### src/rtl/jtkicker_mainio.sv
// Main-CPU I/O block for Konami 6809 boards: addressable control latch, VBLANK IRQ,
// V16-divided NMI, frame watchdog and main-to-sound data latch.
module jtkicker_mainio #(
    parameter int LATCH_AW    = 3,
    parameter int IRQ_BIT     = 1,
    parameter int NMI_BIT     = 2,
    parameter int NMI_DIV     = 1,
    parameter int WDOG_FRAMES = 16,
    parameter int RST_LEN     = 16
) (
    input  logic                     clk,
    input  logic                     rstn,
    input  logic                     cpu_cen,
    input  logic                     cpu_wr,
    input  logic [LATCH_AW-1:0]      cpu_addr,
    input  logic [7:0]               cpu_dout,
    input  logic                     lat_cs,
    input  logic                     wdog_cs,
    input  logic                     snd_cs,
    input  logic                     snd_rd,
    input  logic                     LVBL,
    input  logic                     V16,
    output logic [2**LATCH_AW-1:0]   lat_q,
    output logic                     irq_n,
    output logic                     nmi_n,
    output logic [7:0]               snd_latch,
    output logic                     snd_pend,
    output logic                     wdog_rst
);
    localparam int LATCH_N = 2**LATCH_AW;
    localparam int WW      = (WDOG_FRAMES > 1) ? $clog2(WDOG_FRAMES) : 1;
    localparam int RW      = (RST_LEN > 1) ? $clog2(RST_LEN) : 1;
    localparam int WLAST   = (WDOG_FRAMES > 0) ? WDOG_FRAMES - 1 : 0;
    localparam int RLAST   = (RST_LEN > 0) ? RST_LEN - 1 : 0;

    logic               lat_we, wdog_kick, snd_we;
    logic               lvbl_l, v16_l, vb_edge, v16_edge;
    logic               irq_pend, nmi_pend;
    logic [3:0]         nmi_cnt;
    logic [WW-1:0]      wd_cnt;
    logic [RW-1:0]      rst_cnt;
    logic [LATCH_N-1:0] lat_nx;

    assign lat_we    = cpu_cen & cpu_wr & lat_cs;
    assign wdog_kick = cpu_cen & cpu_wr & wdog_cs;
    assign snd_we    = cpu_cen & cpu_wr & snd_cs;
    assign vb_edge   = lvbl_l & ~LVBL;
    assign v16_edge  = ~v16_l & V16;

    // Enables are judged on the post-write latch value so a same-cycle clear wins
    always_comb begin
        lat_nx = lat_q;
        if (lat_we) lat_nx[cpu_addr] = cpu_dout[0];
    end

    always_ff @(posedge clk) begin
        if (!rstn) begin
            lat_q     <= '0;
            lvbl_l    <= 1'b1;
            v16_l     <= 1'b0;
            irq_pend  <= 1'b0;
            irq_n     <= 1'b1;
            nmi_pend  <= 1'b0;
            nmi_n     <= 1'b1;
            nmi_cnt   <= '0;
            wd_cnt    <= '0;
            rst_cnt   <= '0;
            wdog_rst  <= 1'b0;
            snd_latch <= '0;
            snd_pend  <= 1'b0;
        end else begin
            lat_q  <= lat_nx;
            lvbl_l <= LVBL;
            v16_l  <= V16;

            irq_pend <= lat_nx[IRQ_BIT] & (irq_pend | (vb_edge & lat_q[IRQ_BIT]));
            irq_n    <= ~irq_pend;

            if (!lat_nx[NMI_BIT]) begin
                nmi_cnt  <= '0;
                nmi_pend <= 1'b0;
            end else if (v16_edge && lat_q[NMI_BIT]) begin
                if (nmi_cnt == 4'(NMI_DIV - 1)) begin
                    nmi_cnt  <= '0;
                    nmi_pend <= 1'b1;
                end else begin
                    nmi_cnt <= nmi_cnt + 4'd1;
                end
            end
            nmi_n <= ~nmi_pend;

            // Frame counting is frozen while the reset pulse is out
            if (WDOG_FRAMES == 0) begin
                wd_cnt   <= '0;
                rst_cnt  <= '0;
                wdog_rst <= 1'b0;
            end else if (wdog_rst) begin
                if (rst_cnt == '0) wdog_rst <= 1'b0;
                else               rst_cnt  <= rst_cnt - RW'(1);
            end else if (wdog_kick) begin
                wd_cnt <= '0;
            end else if (vb_edge) begin
                if (wd_cnt == WW'(WLAST)) begin
                    wd_cnt   <= '0;
                    rst_cnt  <= RW'(RLAST);
                    wdog_rst <= 1'b1;
                end else begin
                    wd_cnt <= wd_cnt + WW'(1);
                end
            end

            if (snd_we) begin
                snd_latch <= cpu_dout;
                snd_pend  <= 1'b1;
            end else if (snd_rd) begin
                snd_pend <= 1'b0;
            end
        end
    end
endmodule

### config.mk
export PLATFORM = asap7
export DESIGN_NAME = jtkicker_mainio
export DESIGN_NICKNAME = d
export VERILOG_FILES = /design/src/rtl/jtkicker_mainio.sv
export SDC_FILE = /design/constraint.sdc
export NUM_CORES = 1
export LEC_CHECK = 0
export ABC_AREA = 1
export BUFFER_PORTS_ARGS = -buffer_cell BUFx2_ASAP7_75t_R
export CORE_MARGIN = 0.75
export CORE_UTILIZATION = 60
export CORNER = WC
export CTS_CLUSTER_DIAMETER = 25
export DETAILED_ROUTE_END_ITERATION = 12
export GPL_TIMING_DRIVEN = 0
export PLACE_DENSITY = 0.93
export SYNTH_ARGS = -nofsm -noshare
export SYNTH_HDL_FRONTEND = slang
export SYNTH_SLANG_ARGS = --single-unit
### constraint.sdc
# times in ps, capacitances in fF
create_clock -name clk -period 587 [get_ports clk]
set_clock_uncertainty 10 [all_clocks]
set_input_delay 29.35 -clock clk [delete_from_list [all_inputs] [get_ports clk]]
set_output_delay 29.35 -clock clk [all_outputs]
set_load 0.5 [all_outputs]
* Word-level counts from Yosys, hierarchy flattened
Cells that the tools add are included.
** Storage, ports and cells
- Output and inout bits :: 20
- Register bits :: 36
- Bits in latches :: 0
- Memories :: 0
- Logic and storage cells :: 68
- Bits in writable memories :: 0
- ROM bits :: 0
** Cells by class
- $mul :: 0
- Eq/ne operators :: 3
- Shift-type cells :: 0
- Muxes and demuxes :: 20
- Magnitude comparators :: 2
- Div/mod/pow operators :: 0
- Add/sub/neg operators :: 3
- Bitwise gates (word level) :: 14
- Reduce and logical (&&, ||, !) cells :: 12
** Operator list (count)
- 4-bit two-way mux :: 9
- 4-bit by 1-bit adder with 4-bit output, second input constant :: 2
- 1-bit bitwise AND :: 8
- 8-bit bitwise mux :: 1
- 4-bit zero test :: 2
- 1-bit two-way mux :: 8
- 2-bit nonzero test :: 4
- 2-bit AND reduction :: 3
- 1-bit NOT :: 5
- 4-bit equality test, second input constant :: 1
- 3-bit by 4-bit < comparator with 1-bit output, second input constant :: 1
- 2-bit inequality test, second input constant :: 2
- 4-bit AND reduction :: 1
- 4-bit by 1-bit subtractor with 4-bit output, second input constant :: 1
- 1-bit demux with 3-bit select :: 1
- 3-bit by 1-bit >= comparator with 1-bit output, second input constant :: 1
- 3-bit two-way mux :: 1
- 1-bit logical AND :: 2
- 1-bit bitwise OR :: 1

* Logic depth before layout (Yosys ltp)
Gate-level depths: netlist of the first run.
- Word-level depth :: 7
- Gate-level depth with buffers :: 6
- Gate-level depth less buffers :: 6

* Worst setup path before layout of the first run
OpenSTA, ideal clock, no wires.
- Path type :: flip-flop to flip-flop
- Start point :: register lat_q[2]
- End point :: register nmi_cnt[2]
- Clock period less this slack :: 294.3 ps
- Data required time :: 547.1 ps
- Slack :: 292.7 ps
- Cell stages (with the launch flop) :: 7
- Arrival time :: 254.4 ps
- Cell sequence :: DFFHQNx1 INVx3 AND3x1 BUFx3 NAND2x1 XOR2x2 NOR2x1
** On the way
- Longest elaborated chain between the ends :: 3
** Ends and longest elaborated chain
- from (decl) :: line 23 : output logic [2**LATCH_AW-1:0] lat_q,
- from (signal assigned) :: line 72 : lat_q <= lat_nx;
- 8-bit bitwise mux :: line 53 : if (lat_we) lat_nx[cpu_addr] = cpu_dout[0];
- 3-bit two-way mux :: line 53
- 2-bit AND reduction (no source line)
- to (signal assigned) :: line 87 : nmi_cnt <= nmi_cnt + 4'd1;
- to (decl) :: line 39 : logic [3:0] nmi_cnt;
Parallel ways exist; a longest one is shown, timed or not.
A chain may end at the register's enable or synchronous reset.

* Worst setup path in the final report of the first run
Same ends and word-level chain as after synthesis.

==> flow_summary_export.csv, run 1 <==
group,metric,value,unit
setup_path,rrSetupSlack,274,ps
logic_synthesis,ys_ff_latch,36,
status,outcome,"finished clean",
clock_network,clkLatencyLatePin,78,ps
timing,finalCritPeriodShare,53.3,%
pwr,switching_power,0.0266,mW
finish,layout_commonest_cell,"BUFx2",
timing,worst_pin_slew,119,ps
placed_design,post-place-ws,281,ps
clock_network,ctsHoldBuffers,7,
drt,wl_m4,33,µm
finish,area_growth,19.8,%
logic_synthesis,yosysTopAreaCellShare,38.1,%
drt,wl_per_cell,1.33,µm
clock_network,ctsHtreeMaxLevel,2,
finish,fin_nets,289,
timing,finalCriticalPeriod,313,ps
floorplan,core-area,43.7,µm²
timing,hold_violations,0,
setup_path,cp_max_fo,6,
grt,grt_pass1_wl,747,µm
finish,fillCellCount,208,
timing,rsz0062_at_grt,"false",
logic_synthesis,synth.largest_area_cell,"DFFHQNx1",
grt,grt_max_degree,11,
worst_hold_path,min_path_type,"input port to flip-flop",
logic_synthesis,syn_area,27.6,µm²
drt,dr.first_iter.drc_count,16,
drt,viasPerCell,5.71,
setup_path,crit_arrival,359,ps
pwr,internal-power,0.0773,mW
clock_network,postCtsResizedCells,0,
drt,wl_m2,154,µm
finish,diodes,0,
floorplan,start_util,63.1,%
clock_network,cts_tree,"built",
placed_design,dp_hpwl,333,µm
floorplan,die_h,8.28,µm
setup_path,rr_worst_depth,6,
worst_hold_path,hold_depth,3,
pwr,pwr-share-seq,56.8,%
timing,fin_setup_tns,0,ps
timing,max_slew_margin,62.7,%
timing,slew_violations,0,
logic_synthesis,synth_cell_types,25,
clock_network,path_clk_slew,51,ps
pwr,p_leak,409,nW
clock_network,cts_buffer_depth,2,
logic_synthesis,synthCells,214,
clock_network,numCtsBuffers,5,
drt,wl_m3,216,µm
logic_synthesis,synth_fp_nets,235,
timing,finalSetupViolations,0,
placed_design,port_buffers,39,
placed_design,gp_congestion,0.500,
grt,globalRoute.totalOverflow,0,
setup_path,endpoint_kind,"flip-flop",
finish,final_cell_mix,"BUFx2, INVx1, DFFHQNx1, AOI21x1, NOR2x1",
timing,max_clock_freq,3.20,GHz
grt,grt_pass1_vias,1847,
pwr,comb_power_share,14.5,%
clock_network,cts.sinks,36,
logic_synthesis,synth_area_leaders,"DFFHQNx1, AOI21x1, NOR2x1",
pwr,switching_share,25.5,%
logic_synthesis,ys_warn_count,1,
drt,drc,0,
timing,timing.hold.ws,7.32,ps
clock_network,post-cts-setup-buffers,0,
drt,wl,422,µm
drt,antenna_left,0,
setup_path,cp_data_required_time,633,ps
floorplan,dieArea,68.6,µm²
grt,grt_usage,8.66,%
drt,vias,1811,
logic_synthesis,avgSynthCellArea,0.129,µm²
floorplan,num_io_pins,41,
flow_run,drv_cap,0,
pwr,p_per_area,3160,nW/µm²
floorplan,fp-row-count,24,
timing,fin_ws,274,ps
setup_path,worstSetupStartpointType,"flip-flop",
pwr,peakVddDrop,0.000684,V
pwr,clkPwrFrac,28.6,%
logic_synthesis,yosysSeqAreaShare,38.1,%
setup_path,critPathKind,"flip-flop to flip-flop",
drt,drtPass1Iterations,4,
floorplan,die_x,8.28,µm
finish,layout-drive-gt1-share,36.8,%
clock_network,root_buffer,"BUFx2",
==> power by group through the flow <==
stage	clock network (mW)	registers, mW	logic, mW
after floorplan	0	0.0616	0.00994
after detailed placement	0	0.0617	0.0145
after global placement	0	0.0617	0.0143
final	0.0299	0.0593	0.0152
after CTS	0.0301	0.0593	0.0151
after global routing	0.0318	0.0594	0.0160
==> routing by layer <==
metal  global-route usage, %  up-vias  part of all wire (%)
M2                      16.9      939                    36
M7                         0        -                     0
M3                      18.0       75                    51
M4                      3.78       26                   7.8
M5                      3.34        0                   4.0
M1                         -      771                     -
M6                         0        0                     0
==> cell usage after synthesis <==
library cell,instances
OR2x2,5
OA211x2,8
BUFx8,1
OAI21x1,5
AND4x1,1
BUFx3,1
INVx2,1
NAND3x1,9
AND2x2,6
AOI21x1,23
AND3x1,5
DFFHQNx1,36
BUFx2,10
BUFx12f,1
NAND2x2,1
BUFx6f,1
NOR2x1,21
XOR2x2,3
INVx1,37
OA21x2,2
AO21x1,8
NAND2x1,20
NAND3x2,3
INVx3,1
NOR3x1,5
==> critical path: stages, from the launching register on <==
cell and delay [ps]:
DFFHQNx1 104, INVx3 21, AND3x1 38, BUFx3 38, NAND2x1 19, XOR2x2 43
NOR2x1 17
==> registers in the layout, summed over array words and instances (netlist names), 4 cells and up <==
signal,count
lat_q,8
wd_cnt,4
nmi_cnt,4
snd_latch,8
rst_cnt,4
==> final timing paths <==
kind                                 from                       to
hold reg to reg   rst_cnt[2]$_SDFFE_PN0P_  rst_cnt[2]$_SDFFE_PN0P_
setup / recovery      lat_q[2]$_SDFF_PN0_  nmi_cnt[2]$_SDFFE_PN0P_
setup reg to reg      lat_q[2]$_SDFF_PN0_  nmi_cnt[2]$_SDFFE_PN0P_
hold / removal                cpu_dout[0]    lat_q[4]$_SDFFE_PN0P_
==> cell type report <==
class                           instances  area, µm²  area share, %
Buffer                                 14       1.40           4.24
Clock buffer                            8      0.627           1.90
Timing Repair Buffer                   47       3.43           10.4
Tap cell                               48       1.40           4.24
Sequential cell                        36       10.5           31.8
Multi-Input combinational cell        125       13.9           42.2
Inverter                               39       1.75           5.30
==> per-stage QoR <==
stage	area [µm²]	util, %	std cells	power (mW)
2_1_floorplan	27.6	-	214	0.0716
3_3_place_gp	31.8	72.8	301	0.0760
3_5_place_dp	31.8	72.8	301	0.0762
4_1_cts	33.0	75.4	316	0.105
5_1_grt	33.0	75.5	317	0.107
6_report	33.0	75.5	317	0.104
==> logic make-up after synthesis <==
| kind of cell | Yosys count | share of synthesized area (%) |
|---|---|---|
| xor+xnor | 3 | 1.74 |
| flops | 36 | 38.1 |
| simple gates | 76 | 30.3 |
| buf+inv | 53 | 11.4 |
| compound gates | 46 | 18.5 |
Note: power is estimated with default switching activity, not from simulation.
==> run 2: changes to the inputs <==
- CORE_UTILIZATION: 60 -> 50
- PLACE_DENSITY: 0.93 -> 0.84
- clock period: 587 -> 280 ps (I/O delays scaled with it)
==> flow_summary_export.csv, run 2 (synthesized netlist as in run 1, its figures left out) <==
group,metric,value,unit
floorplan,fp-row-count,27,
timing,finalCriticalPeriod,293,ps
floorplan,core-area,53.9,µm²
drt,dr.first_iter.drc_count,7,
drt,vias,1908,
floorplan,die_x,8.93,µm
placed_design,gp_congestion,0.524,
grt,grt_pass1_vias,1929,
finish,final-seq-area,10.5,µm²
clock_network,cts.sinks,36,
setup_path,cp_top_family,"flip-flops",
finish,multi_input_area,14.2,µm²
setup_path,critPathKind,"flip-flop to flip-flop",
setup_path,cp_max_fo,4,
timing,worst_pin_slew,121,ps
status,outcome,"finished, violations left",
drt,viasPerCell,5.39,
pwr,peakVddDrop,0.00170,V
clock_network,clkLatencyLatePin,79,ps
clock_network,ctsHtreeMaxLevel,2,
finish,final_cell_mix,"BUFx2, INVx1, DFFHQNx1, AOI21x1, NOR2x1",
placed_design,port_buffers,39,
clock_network,path_clk_slew,54,ps
timing,max_clock_freq,3.42,GHz
finish,layout-drive-gt1-share,44.3,%
setup_path,crit_buf_inv,2,
clock_network,root_buffer,"BUFx2",
clock_network,numCtsBuffers,5,
finish,fin_nets,320,
floorplan,die_h,8.93,µm
finish,area_growth,30.3,%
drt,antenna_left,0,
status,violations,"setup timing",
setup_path,crit_chain,"INVx3 -> AND3x1 -> BUFx6f -> NAND2x2 -> XOR2x2 -> NOR2x1",
timing,fin_ws,-12.5,ps
timing,finalSetupViolations,9,
placed_design,dpl-instance-area,32.0,µm²
finish,fillCellCount,278,
finish,fin_util,66.7,%
timing,finalCritPeriodShare,104,%
grt,grt_pass1_wl,755,µm
setup_path,crit_arrival,340,ps
clock_network,cts_tree,"built",
placed_design,dp_hpwl,309,µm
grt,grt_max_degree,12,
drt,drtPass1Iterations,3,
timing,hold_violations,0,
drt,wl_per_cell,1.25,µm
drt,wl,441,µm
floorplan,num_io_pins,41,
pwr,p_total,0.224,mW
pwr,p_per_area,6240,nW/µm²
clock_network,cts_buffer_depth,2,
floorplan,start_util,51.1,%
setup_path,cp_data_required_time,327,ps
finish,diodes,0,
setup_path,endpoint_kind,"flip-flop",
finish,fin_area,36.0,µm²
setup_path,worstSetupStartpointType,"flip-flop",
timing,rsz0062_at_grt,"true",
setup_path,critPathSlowestCell,"DFFHQNx1",
pwr,p_leak,472,nW
drt,drc,0,
floorplan,dieArea,79.7,µm²
finish,reg_top3,"lat_q x8, snd_latch x8",
worst_hold_path,min_path_type,"input port to flip-flop",
finish,layout_commonest_cell,"BUFx2",
setup_path,critPathMaxStageDelay,100,ps
timing,fin_setup_tns,-63.0,ps
grt,grt_usage,7.47,%
timing,slew_violations,0,
grt,globalRoute.totalOverflow,0,
timing,max_slew_margin,62.1,%
flow_run,drv_cap,0,
run 2: worst paths after layout:
check                                from                      end  slack [ps]  cells after the start
setup / recovery      lat_q[2]$_SDFF_PN0_  nmi_cnt[2]$_SDFFE_PN0P_         -13                      6
hold / removal                cpu_addr[1]    lat_q[0]$_SDFFE_PN0P_           3                      4
setup reg to reg      lat_q[2]$_SDFF_PN0_  nmi_cnt[2]$_SDFFE_PN0P_         -13                      6
hold reg to reg   rst_cnt[2]$_SDFFE_PN0P_  rst_cnt[2]$_SDFFE_PN0P_          67                      1
run 2: power breakdown:
group | switching (mW) | leakage (nW) | internal (mW)
clock | 0.0396 | 9.55 | 0.0256
combinational | 0.0167 | 368 | 0.0178
sequential | 0.00190 | 94.9 | 0.122
run 2: what timing repair did:
| action | in CTS | in global routing |
|---|---|---|
| hold buffers | 22 | 1 |
| setup buffers | 12 | 4 |
| gates resized for setup | 4 | 4 |
| hold endpoints to repair | 25 | 1 |
| setup endpoints to repair | 12 | 14 |
| pin swaps | 8 | 8 |
run 2: final cells by class:
| cell class | instances | share of cell area [%] |
|---|---|---|
| Inverter | 39 | 4.87 |
| Sequential cell | 36 | 29.2 |
| Tap cell | 54 | 4.38 |
| Clock buffer | 7 | 1.66 |
| Timing Repair Buffer | 78 | 16.2 |
| Buffer | 14 | 4.10 |
| Multi-Input combinational cell | 125 | 39.4 |
| Clock inverter | 1 | 0.203 |
run 2: worst reg2reg max path, stage delays in order (launching register included):
cell	delay, ps
DFFHQNx1	100
INVx3	19
AND3x1	41
BUFx6f	30
NAND2x2	13
XOR2x2	42
NOR2x1	17
run 2: per-layer routing:
metal | routed length, µm | vias to the layer above | track usage [%]
M7 | 0 | - | 0
M6 | 0 | 0 | 0
M5 | 14 | 0 | 2.53
M4 | 35 | 21 | 3.57
M3 | 210 | 61 | 14.8
M2 | 180 | 993 | 15.5
M1 | - | 833 | -
run 2: stage by stage:
step,setup WS [ps],cells,hold WS (ps)
floorplan,-14.3,214,14.9
global placement,-24.9,307,45.5
CTS,-12.7,349,0.541
global route,-22.7,354,2.78
detailed placement,-25.0,307,45.5
finish,-12.5,354,3.14
==> run 3: changes to the inputs <==
- ABC_AREA: 1 -> 0
- CORE_ASPECT_RATIO: default -> 1.2
- CORE_UTILIZATION: 50 -> 49
- CTS_CLUSTER_SIZE: default -> 30
==> flow_summary_export.csv, run 3 <==
group,metric,value,unit
logic_synthesis,synth_most_common_cell,"DFFHQNx1",
finish,fin_util,66.3,%
setup_path,worstSetupStartpointType,"flip-flop",
clock_network,cts.sinks,36,
timing,hold_violations,0,
worst_hold_path,min_path_type,"input port to flip-flop",
drt,wl_per_cell,1.35,µm
logic_synthesis,yosysTopAreaCellShare,43.0,%
drt,drc,0,
drt,viasPerCell,5.63,
finish,reg_top3,"lat_q x8, snd_latch x8",
setup_path,crit_chain,"OR4x1 -> OR4x1 -> NAND2x1 -> OA21x2",
flow_run,drv_cap,0,
logic_synthesis,synthArstFlopShare,0,%
setup_path,crit_arrival,377,ps
setup_path,critPathKind,"flip-flop to flip-flop",
finish,area_growth,31.8,%
setup_path,critPathSlowestCell,"DFFHQNx1",
drt,antenna_left,0,
grt,use_m2,16.5,%
drt,vias,1858,
setup_path,endpoint_kind,"flip-flop",
finish,diodes,0,
floorplan,core-area,48.6,µm²
placed_design,dp_hpwl,301,µm
timing,fin_setup_tns,-324,ps
logic_synthesis,synthCells,193,
finish,fin_nets,294,
setup_path,cpMostUsedCell,"OR4x1",
logic_synthesis,yosysSeqAreaShare,43.0,%
pwr,p_per_area,6880,nW/µm²
grt,grt_pass1_vias,1775,
grt,grt_pass1_wl,729,µm
logic_synthesis,synthTopCellsByCount,"DFFHQNx1, INVx1, NAND2x1",
floorplan,start_util,50.3,%
clock_network,cts_tree,"built",
logic_synthesis,synth_area_leaders,"DFFHQNx1, OA211x2, INVx1",
logic_synthesis,avgSynthCellArea,0.127,µm²
status,outcome,"finished, violations left",
setup_path,cp_max_fo,4,
logic_synthesis,synth.largest_area_cell,"DFFHQNx1",
timing,fin_ws,-50.0,ps
finish,layout-drive-gt1-share,52.9,%
floorplan,num_io_pins,41,
setup_path,critPathMaxStageDelay,93,ps
setup_path,cp_data_required_time,327,ps
grt,top_usage_layer,"M2",
clock_network,clkLatencyLatePin,77,ps
clock_network,path_clk_slew,53,ps
clock_network,numCtsBuffers,5,
logic_synthesis,synth_cell_types,25,
pwr,peakVddDrop,0.00224,V
grt,grt_usage,7.89,%
drt,drtPass1Iterations,2,
setup_path,cp_top_family,"simple AND/OR/NAND/NOR gates",
logic_synthesis,synth_flop_cell,"DFFHQNx1",
drt,dr.first_iter.drc_count,27,
timing,worst_pin_slew,149,ps
setup_path,crit_buf_inv,0,
placed_design,place_inst,288,
clock_network,cts_buffer_depth,2,
timing,max_slew_margin,53.3,%
placed_design,gp_congestion,0.518,
setup_path,reg2reg_from,"wd_cnt[0]$_SDFFE_PN0P_",
floorplan,dieArea,73.3,µm²
worst_hold_path,hp-start,"V16",
floorplan,fp-row-count,28,
grt,globalRoute.totalOverflow,0,
pwr,p_leak,444,nW
setup_path,startpoint,"wd_cnt[0]$_SDFFE_PN0P_",
status,violations,"setup timing",
logic_synthesis,synth_fp_nets,214,
finish,final_cells,330,
timing,rsz0062_at_grt,"true",
timing,finalSetupViolations,11,
drt,wl,447,µm
grt,grt_max_degree,12,
timing,slew_violations,0,
grt,grtUsagem3,16.5,%
clock_network,ctsHtreeMaxLevel,2,
grt,m4_usage,2.69,%
floorplan,die_x,7.94,µm
clock_network,root_buffer,"BUFx2",
logic_synthesis,syn_area,24.4,µm²
floorplan,die_h,9.23,µm
logic_synthesis,ys_ff_latch,36,
placed_design,port_buffers,39,
logic_synthesis,ys_warn_count,1,
finish,final_cell_mix,"BUFx2, DFFHQNx1, INVx1, NAND2x1, OA211x2",
timing,finalCriticalPeriod,330,ps
finish,layout_commonest_cell,"BUFx2",
finish,fillCellCount,245,
timing,max_clock_freq,3.03,GHz
timing,finalCritPeriodShare,118,%
-- run 3: worst paths after layout --
path | endpoint | cells after the start | slack, ps
min reg2reg | nmi_n$_SDFF_PN1_ | 2 | 75
max | rst_cnt[0]$_SDFFE_PN0P_ | 4 | -50
max reg2reg | rst_cnt[0]$_SDFFE_PN0P_ | 4 | -50
min | v16_l$_SDFF_PN0_ | 4 | 9
-- run 3: area by class of cell --
cell class | count | area, µm² | area share [%]
plain buffers | 16 | 1.36 | 4.21
inverters | 34 | 1.53 | 4.76
clock inverters | 1 | 0.0729 | 0.226
multi-input cells | 106 | 11.0 | 34.1
repair buffers | 74 | 5.47 | 17.0
flip-flops and latches | 36 | 10.5 | 32.6
clock buffers | 7 | 0.642 | 1.99
well taps | 56 | 1.63 | 5.07
-- run 3: what timing repair did --
item	CTS	global route
resized for setup	3	4
hold endpoints to repair	19	1
setup endpoints to repair	11	14
pin swaps	11	3
setup buffers	13	3
hold buffers	18	1
-- run 3: worst register-to-register path: stages (launching register included) --
cell,delay (ps)
DFFHQNx1,93
OR4x1,63
OR4x1,67
NAND2x1,34
OA21x2,42
-- run 3: report_power, final --
part / total (mW) / internal [mW] / switching, mW
Sequential: 0.124 / 0.122 / 0.00162
Clock: 0.0684 / 0.0299 / 0.0385
Combinational: 0.0291 / 0.0160 / 0.0128
Total: 0.221 / 0.168 / 0.0529
-- run 3: logic make-up after synthesis --
group                     Yosys count  synth area share, %
xor gates and xnor gates            5                 3.28
buffers and inverters              51                 12.0
AOI/OAI and AO/OA                  38                 17.5
DFF                                36                 43.0
and+or+nand+nor                    63                 24.2
-- run 3: metal layers --
metal,wire (µm),vias to the layer above
M7,0,-
M4,40,20
M3,225,77
M2,169,975
M1,-,786
M5,12,0
M6,0,0
-- run 3: stage by stage --
stage / cell area [µm²] / power [mW] / hold slack [ps] / setup WS [ps]
final: 32.2 / 0.221 / 8.58 / -50.0
after global routing: 32.2 / 0.227 / 5.12 / -59.6
after CTS: 31.8 / 0.221 / 0.512 / -49.2
after detailed placement: 28.9 / 0.153 / 46.5 / -55.3
after global placement: 28.9 / 0.153 / 46.3 / -57.6
after floorplan: 24.4 / 0.144 / 15.0 / -43.2
